$ cat config.mk
export PLATFORM = ihp-sg13g2
export DESIGN_NAME = data_mem_responder
export DESIGN_NICKNAME = d
export VERILOG_FILES = /design/src/rtl/data_mem_responder.sv
export SDC_FILE = /design/constraint.sdc
export NUM_CORES = 2
export LEC_CHECK = 0
export BUFFER_PORTS_ARGS = -buffer_cell sg13g2_buf_4
export CAP_MARGIN = 5
export CORE_MARGIN = 18
export CORE_UTILIZATION = 45
export DETAILED_ROUTE_END_ITERATION = 8
export SYNTH_ARGS = -nofsm -noshare
export SYNTH_HDL_FRONTEND = slang
export SYNTH_SLANG_ARGS = --single-unit
export TNS_END_PERCENT = 20
$ cat constraint.sdc
create_clock -name clk -period 1.7 [get_ports clk]
set_input_delay 0.34 -clock clk [delete_from_list [all_inputs] [get_ports clk]]
set_output_delay 0.34 -clock clk [all_outputs]
set_load 0.005 [all_outputs]
$ cat src/rtl/data_mem_responder.sv
// Single-port 16-bit data memory serving the core's LOAD/STOR accesses.
// One request at a time: accept in IDLE, count wait states, access, then hold the response until taken.
module data_mem_responder #(
  parameter int ADDR_WIDTH  = 8,
  parameter int WAIT_STATES = 2
) (
  input  logic        clk,
  input  logic        reset,
  input  logic        req_valid,
  output logic        req_ready,
  input  logic        req_write,
  input  logic [15:0] req_addr,
  input  logic [15:0] req_wdata,
  output logic        rsp_valid,
  input  logic        rsp_ready,
  output logic [15:0] rsp_rdata,
  output logic        rsp_error,
  output logic        stall
);
  typedef enum logic [1:0] {S_IDLE, S_WAIT, S_RESP} state_t;
  localparam int DEPTH = 1 << ADDR_WIDTH;

  state_t                r_state;
  state_t                w_state_next;
  logic [3:0]            r_count;
  logic                  r_write;
  logic                  r_error;
  logic [ADDR_WIDTH-1:0] r_word;
  logic [15:0]           r_wdata;
  logic [15:0]           r_rdata;
  logic [15:0]           r_mem [DEPTH];
  logic                  w_accept;
  logic                  w_access;
  logic                  w_range_err;
  logic                  w_addr_err;

  // Upper address bits beyond the memory must be zero; a 15-bit word address covers everything.
  generate
    if (ADDR_WIDTH < 15) begin : g_range
      assign w_range_err = |req_addr[15:ADDR_WIDTH+1];
    end else begin : g_full
      assign w_range_err = 1'b0;
    end
  endgenerate

  assign w_addr_err = req_addr[0] | w_range_err;
  assign w_accept   = (r_state == S_IDLE) && req_valid;
  assign w_access   = (r_state == S_WAIT) && (r_count == 4'd0);

  always_comb begin
    w_state_next = r_state;
    case (r_state)
      S_IDLE:  if (req_valid) w_state_next = S_WAIT;
      S_WAIT:  if (r_count == 4'd0) w_state_next = S_RESP;
      S_RESP:  if (rsp_ready) w_state_next = S_IDLE;
      default: w_state_next = S_IDLE;
    endcase
  end

  always_ff @(posedge clk) begin
    if (reset) begin
      r_state <= S_IDLE;
      r_count <= 4'd0;
      r_write <= 1'b0;
      r_error <= 1'b0;
      r_word  <= '0;
      r_wdata <= 16'h0000;
    end else begin
      r_state <= w_state_next;
      if (w_accept) begin
        r_count <= 4'(WAIT_STATES);
        r_write <= req_write;
        r_error <= w_addr_err;
        r_word  <= req_addr[ADDR_WIDTH:1];
        r_wdata <= req_wdata;
      end else if ((r_state == S_WAIT) && (r_count != 4'd0)) begin
        r_count <= r_count - 4'd1;
      end
    end
  end

  // Memory is never reset; a reset landing on the access edge suppresses the write.
  always_ff @(posedge clk) begin
    if (!reset && w_access && r_write && !r_error) begin
      r_mem[r_word] <= r_wdata;
    end
  end

  always_ff @(posedge clk) begin
    if (reset) begin
      r_rdata <= 16'h0000;
    end else if (w_access) begin
      r_rdata <= (r_write || r_error) ? 16'h0000 : r_mem[r_word];
    end
  end

  assign req_ready = (r_state == S_IDLE);
  assign rsp_valid = (r_state == S_RESP);
  assign rsp_rdata = r_rdata;
  assign rsp_error = r_error && (r_state == S_RESP);
  assign stall     = (r_state != S_IDLE);

endmodule

# [Word-level counts from Yosys, hierarchy flattened]
# Memories as Yosys holds them, arrays and structs flattened. A register that Yosys moved wholly into a read port is not among the register bits.
# Cells that the tools add are included.
[word_totals] regBits=48 ram_bits=4096 in_bits=37 output_inout_bits=20 word_cells=45 n_memories=1
[mem_list] name="r_mem" depth=256 word_bits=16 read_ports=1 rd_clocked_by_memory_dff=1 wr=1 line="31" rtl="logic [15:0] r_mem [DEPTH];"
[classes] addsub=1 eq_ne=5 muxes=11 bitwise_logic=1 reduce_logical=18
[op_table] cell="two-way mux 16 bit" n=1
[op_table] cell="two-way mux 8 bit" n=2
[op_table] cell="two-way mux 2 bit" n=5
[op_table] cell="logical AND 1 bit" n=7
[op_table] cell="OR reduction 7 bit" n=1
[op_table] cell="case mux 2 bit (3 select lines)" n=1
[op_table] cell="zero test 4 bit" n=1
[op_table] cell="!= test 2 bit (second input constant)" n=2
[op_table] cell="nonzero test 2 bit" n=2
[op_table] cell="nonzero test 4 bit" n=1
[op_table] cell="subtractor 4 x 1 -> 4 bit (second input constant)" n=1
[op_table] cell="AND reduction 3 bit" n=1
[op_table] cell="== test 2 x 1 -> 1 bit (second input constant)" n=1
[op_table] cell="== test 2 bit (second input constant)" n=1
[op_table] cell="zero test 1 bit" n=2
[op_table] cell="zero test 2 bit" n=1
[op_table] cell="two-way mux 1 bit" n=2
[op_table] cell="!= test 2 x 1 -> 1 bit (second input constant)" n=1
[op_table] cell="OR reduction 2 bit" n=1
[op_table] cell="logical OR 1 bit" n=1
[op_table] cell="OR 1 bit" n=1

# [Longest topological paths before layout]
[logic_depth] word_depth=7 mapped_depth=15

# [Least setup slack after synthesis]
# No wires, ideal clock.
[synth_timing] path_type="register -> register" from="register r_count[1]" to="memory r_mem[229][10]" setup_time_ps=122 arrival_ps=1688 setup_slack_ps=-110 path_stages_with_launch=16 synth_period_minus_slack_ps=1810 path_cell_list="dfrbpq_1 -> buf_8 -> nor3_2 -> nand3b_1 -> buf_4 -> nor3_2 -> and3_2 -> and2_2 -> buf_8 -> nand3_1 -> buf_8 -> buf_16 -> nor2_2 -> buf_8 -> buf_16 -> mux2_1"
[synth_via] elab_chain_len=7
[synth_rtl] element="start: declaration" line="25" rtl="logic [3:0] r_count;"
[synth_rtl] element="start signal: assignment" line="71" rtl="r_count <= 4'(WAIT_STATES);"
[synth_rtl] element="start signal: assignment" line="77" rtl="r_count <= r_count - 4'd1;"
[synth_rtl] element="zero test 4 bit" line="48" rtl="assign w_access = (r_state == S_WAIT) && (r_count == 4'd0);"
[synth_rtl] element="logical AND 1 bit" line="48"
[synth_rtl] element="logical AND 1 bit (3 in series)" line="84" rtl="if (!reset && w_access && r_write && !r_error) begin"
[synth_rtl] element="two-way mux 1 bit" line="84"
[synth_rtl] element="two-way mux 1 bit (implied by the code)" line="85" rtl="r_mem[r_word] <= r_wdata;"
[synth_rtl] element="end: declaration" line="31"
# Every way passes these cells.

==> flow_metrics.env <==
export IMPL_outcome="finished with violations"
export IMPL_violations="max-fanout violations, negative setup slack"
export IMPL_core_area_um2=790000
export IMPL_hp_class="input pin to flip-flop"
export IMPL_switching_share_pct=16.3
export IMPL_cts_buffers=717
export IMPL_final_cells=19693
export IMPL_first_global_vias=129504
export IMPL_fin_setup_tns_ns=-1067.37
export IMPL_viasPerCell=6.22
export IMPL_p_clk_share_pct=38.8
export IMPL_antenna_found_initial=27
export IMPL_relSlewSlack_pct=74.4
export IMPL_cp_endpoint="rsp_rdata[11]"
export IMPL_port_buffers=56
export IMPL_htreeDepth=7
export IMPL_detail_route_antenna_nets=0
export IMPL_yosys_area_top_type_share_pct=57.1
export IMPL_pin_count=57
export IMPL_grtUsageTotal_pct=12.9
export IMPL_combinationalPowerShare_pct=6.2
export IMPL_tap_cells=0
export IMPL_post_route_period_util_pct=136
export IMPL_place_ws_ns=-1.15
export IMPL_r2r_end="rsp_rdata[11]"
export IMPL_crit_path_start_kind="flip-flop"
export IMPL_totalWireLength_um=885000
export IMPL_power_density_nw_per_um2=526
export IMPL_fin_ws_ns=-0.617
export IMPL_power_leakage_nw=24800
export IMPL_worstRegToRegCells=14
export IMPL_power_switching_mw=39.4
export IMPL_grt_overflow=0
export IMPL_die_y_um=926
export IMPL_nNetsFinal=19708
export IMPL_worst_hold_path_num_cells=4
export IMPL_yosysTopAreaCell="dfrbpq_1"
export IMPL_syn_inst=12692
export IMPL_place_hpwl_um=690000
export IMPL_grt_start_max_net_pins=17
export IMPL_cts_root_buf="buf_16"
export IMPL_drv_fanout=5
export IMPL_first_iter_violations=7776
export IMPL_rrSetupSlack_ns=-0.62
export IMPL_gp_congestion=0.553
export IMPL_setup_viol=4112
export IMPL_place_inst=18689
export IMPL_ir_worst_vdd_mv=14.8
export IMPL_layout_commonest_cell="mux2_1"
export IMPL_max_cap_violations=0
export IMPL_postPlaceCellArea_um2=415000
export IMPL_synth_area_leaders="dfrbpq_1 (57%), mux2_1 (21%), mux4_1 (11%)"
export IMPL_cp_end_kind="flip-flop"
export IMPL_drcViolationCount=0
export IMPL_insertion_delay_ns=0.58
export IMPL_tightest_slew_ns=0.643
export IMPL_fin_area_um2=458000
export IMPL_min_period_ns=2.32
export IMPL_die_area_um2=857000
export IMPL_cts_buffer_depth=5
export IMPL_slew_viol_final=0
export IMPL_crit_type="flip-flop to flip-flop"
export IMPL_wl_per_cell_um=44.9
export IMPL_first_pass_iters=7
export IMPL_ys_types=38
export IMPL_timing_fmax_mhz=432
export IMPL_grt_pass1_wl_um=1210000
export IMPL_syn_area_um2=356000
export IMPL_seq_area_frac_synth_pct=57.1
export IMPL_power_frac_seq_pct=55.0
export IMPL_drive_above_1_share_pct=16.8
export IMPL_fin_hold_ws_ns=0.204
export IMPL_yosysWarnings=1
export IMPL_min_from="req_addr[4]"
export IMPL_cts_tree="done"
export IMPL_cts_sinks=4152
export IMPL_p_int_mw=202
export IMPL_fp_row_count=235
export IMPL_synth_ff_type="dfrbpq_1"
export IMPL_dieWidth_um=926
export IMPL_clk_pin_slew_ns=0.02
export IMPL_syn_to_final_growth_pct=28.6
export IMPL_required_ns=2.14
export IMPL_cp_arrival_ns=2.75
export IMPL_ys_ff_latch=4152
export IMPL_final_cell_mix="mux2_1 (4211), tiehi (4152), dfrbpq_1 (4149)"
export IMPL_hold_viol=0
export IMPL_dr_total_vias=122423
export IMPL_path_max_fanout=7
export IMPL_syn_mean_instance_area_um2=28.1
export IMPL_start_util_pct=45.1
export IMPL_grt_setup_unrepaired="yes"
export IMPL_fin_worst_skew_ns=0.0308
routing by layer:
metal | GRT usage [%] | wire length, um | vias up
Metal1 | - | - | 60897
Metal4 | 0.696 | 35000 | 149
Metal5 | 0.158 | 4370 | -
Metal3 | 22.1 | 412000 | 2985
Metal2 | 29.2 | 433000 | 58392
cells by family after synthesis:
kind of cell	after synthesis	synth area share, %
compound gates	597	1.72
mux	5265	32.7
flops	4152	57.1
other cells	1	0.00204
buf+inv	1543	5.71
simple gates	1133	2.82
xor+xnor	1	0.00407
Yosys cell counts, types with 26 or more instances:
library cell,number
buf_4,250
nand3_1,90
a22oi_1,133
nor3_1,48
nor4_1,30
nand4_1,32
nand2_1,269
buf_2,251
mux4_1,1045
nor2b_1,35
nand2b_1,171
a221oi_1,77
inv_1,26
and2_1,58
buf_1,626
nor2_2,134
buf_8,365
a21oi_1,128
o21ai_1,242
mux2_1,4220
nand2_2,33
dfrbpq_1,4152
nor2_1,182
timing repair:
item / CTS / global route
pin swaps: 114 / 82
hold buffers: 29 / 0
hold endpoints to repair: 37 / 0
setup buffers: 104 / 146
endpoints found under the setup margin: 4126 / 4126
resized for setup: 512 / 324
worst min-delay path by stage:
stage	endpoint	slack, ns
floorplan	rsp_rdata[11]	0.27
global placement	r_count[3]	0.30
detailed placement	r_mem[180][1]	0.31
CTS	r_wdata[13]	0.007
global route	r_word[3]	0.03
finish	flip-flop	0.20
critical path, stage by stage (launching register included):
cell	delay (ns)
dfrbpq_2	0.21
buf_2	0.11
buf_16	0.11
buf_16	0.10
buf_16	0.07
buf_16	0.08
buf_8	0.08
mux4_1	0.23
a22oi_1	0.19
nand2_2	0.19
buf_8	0.12
a221oi_1	0.31
buf_4	0.21
or4_1	0.11
o21ai_1	0.06
per-stage QoR:
step                      power [mW]  utilization [%]
after floorplan                  142                -
after global placement           148             52.5
after detailed placement         148             52.5
after CTS                        241             57.4
after global routing             245             58.0
final                            241             58.0
sequential cells by signal (all words and copies together), names as in the netlist, named ones only:
signal	flops
r_mem	4096
r_wdata	16
rsp_rdata	16
r_word	8
r_count	4
r_state	2
r_error	1
r_write	1
cell type report:
| class | instances | area (um^2) |
|---|---|---|
| Inverter | 26 | 147 |
| Sequential cell | 4152 | 203000 |
| Fill cell | 37125 | 332000 |
| Tie cell | 4152 | 30100 |
| Antenna cell | 14 | 76.2 |
| Multi-Input combinational cell | 6996 | 133000 |
| Timing Repair Buffer | 3626 | 58300 |
| Clock buffer | 727 | 33000 |
power groups by stage:
stage	registers [mW]	logic, mW	clock network, mW
floorplan	134	8.07	0
global placement	134	14.1	0
detailed placement	134	14.1	0
CTS	133	14.6	93.5
global route	133	15.7	97.1
finish	133	15.0	93.6
No activity file was read; power rests on OpenSTA's default activity.
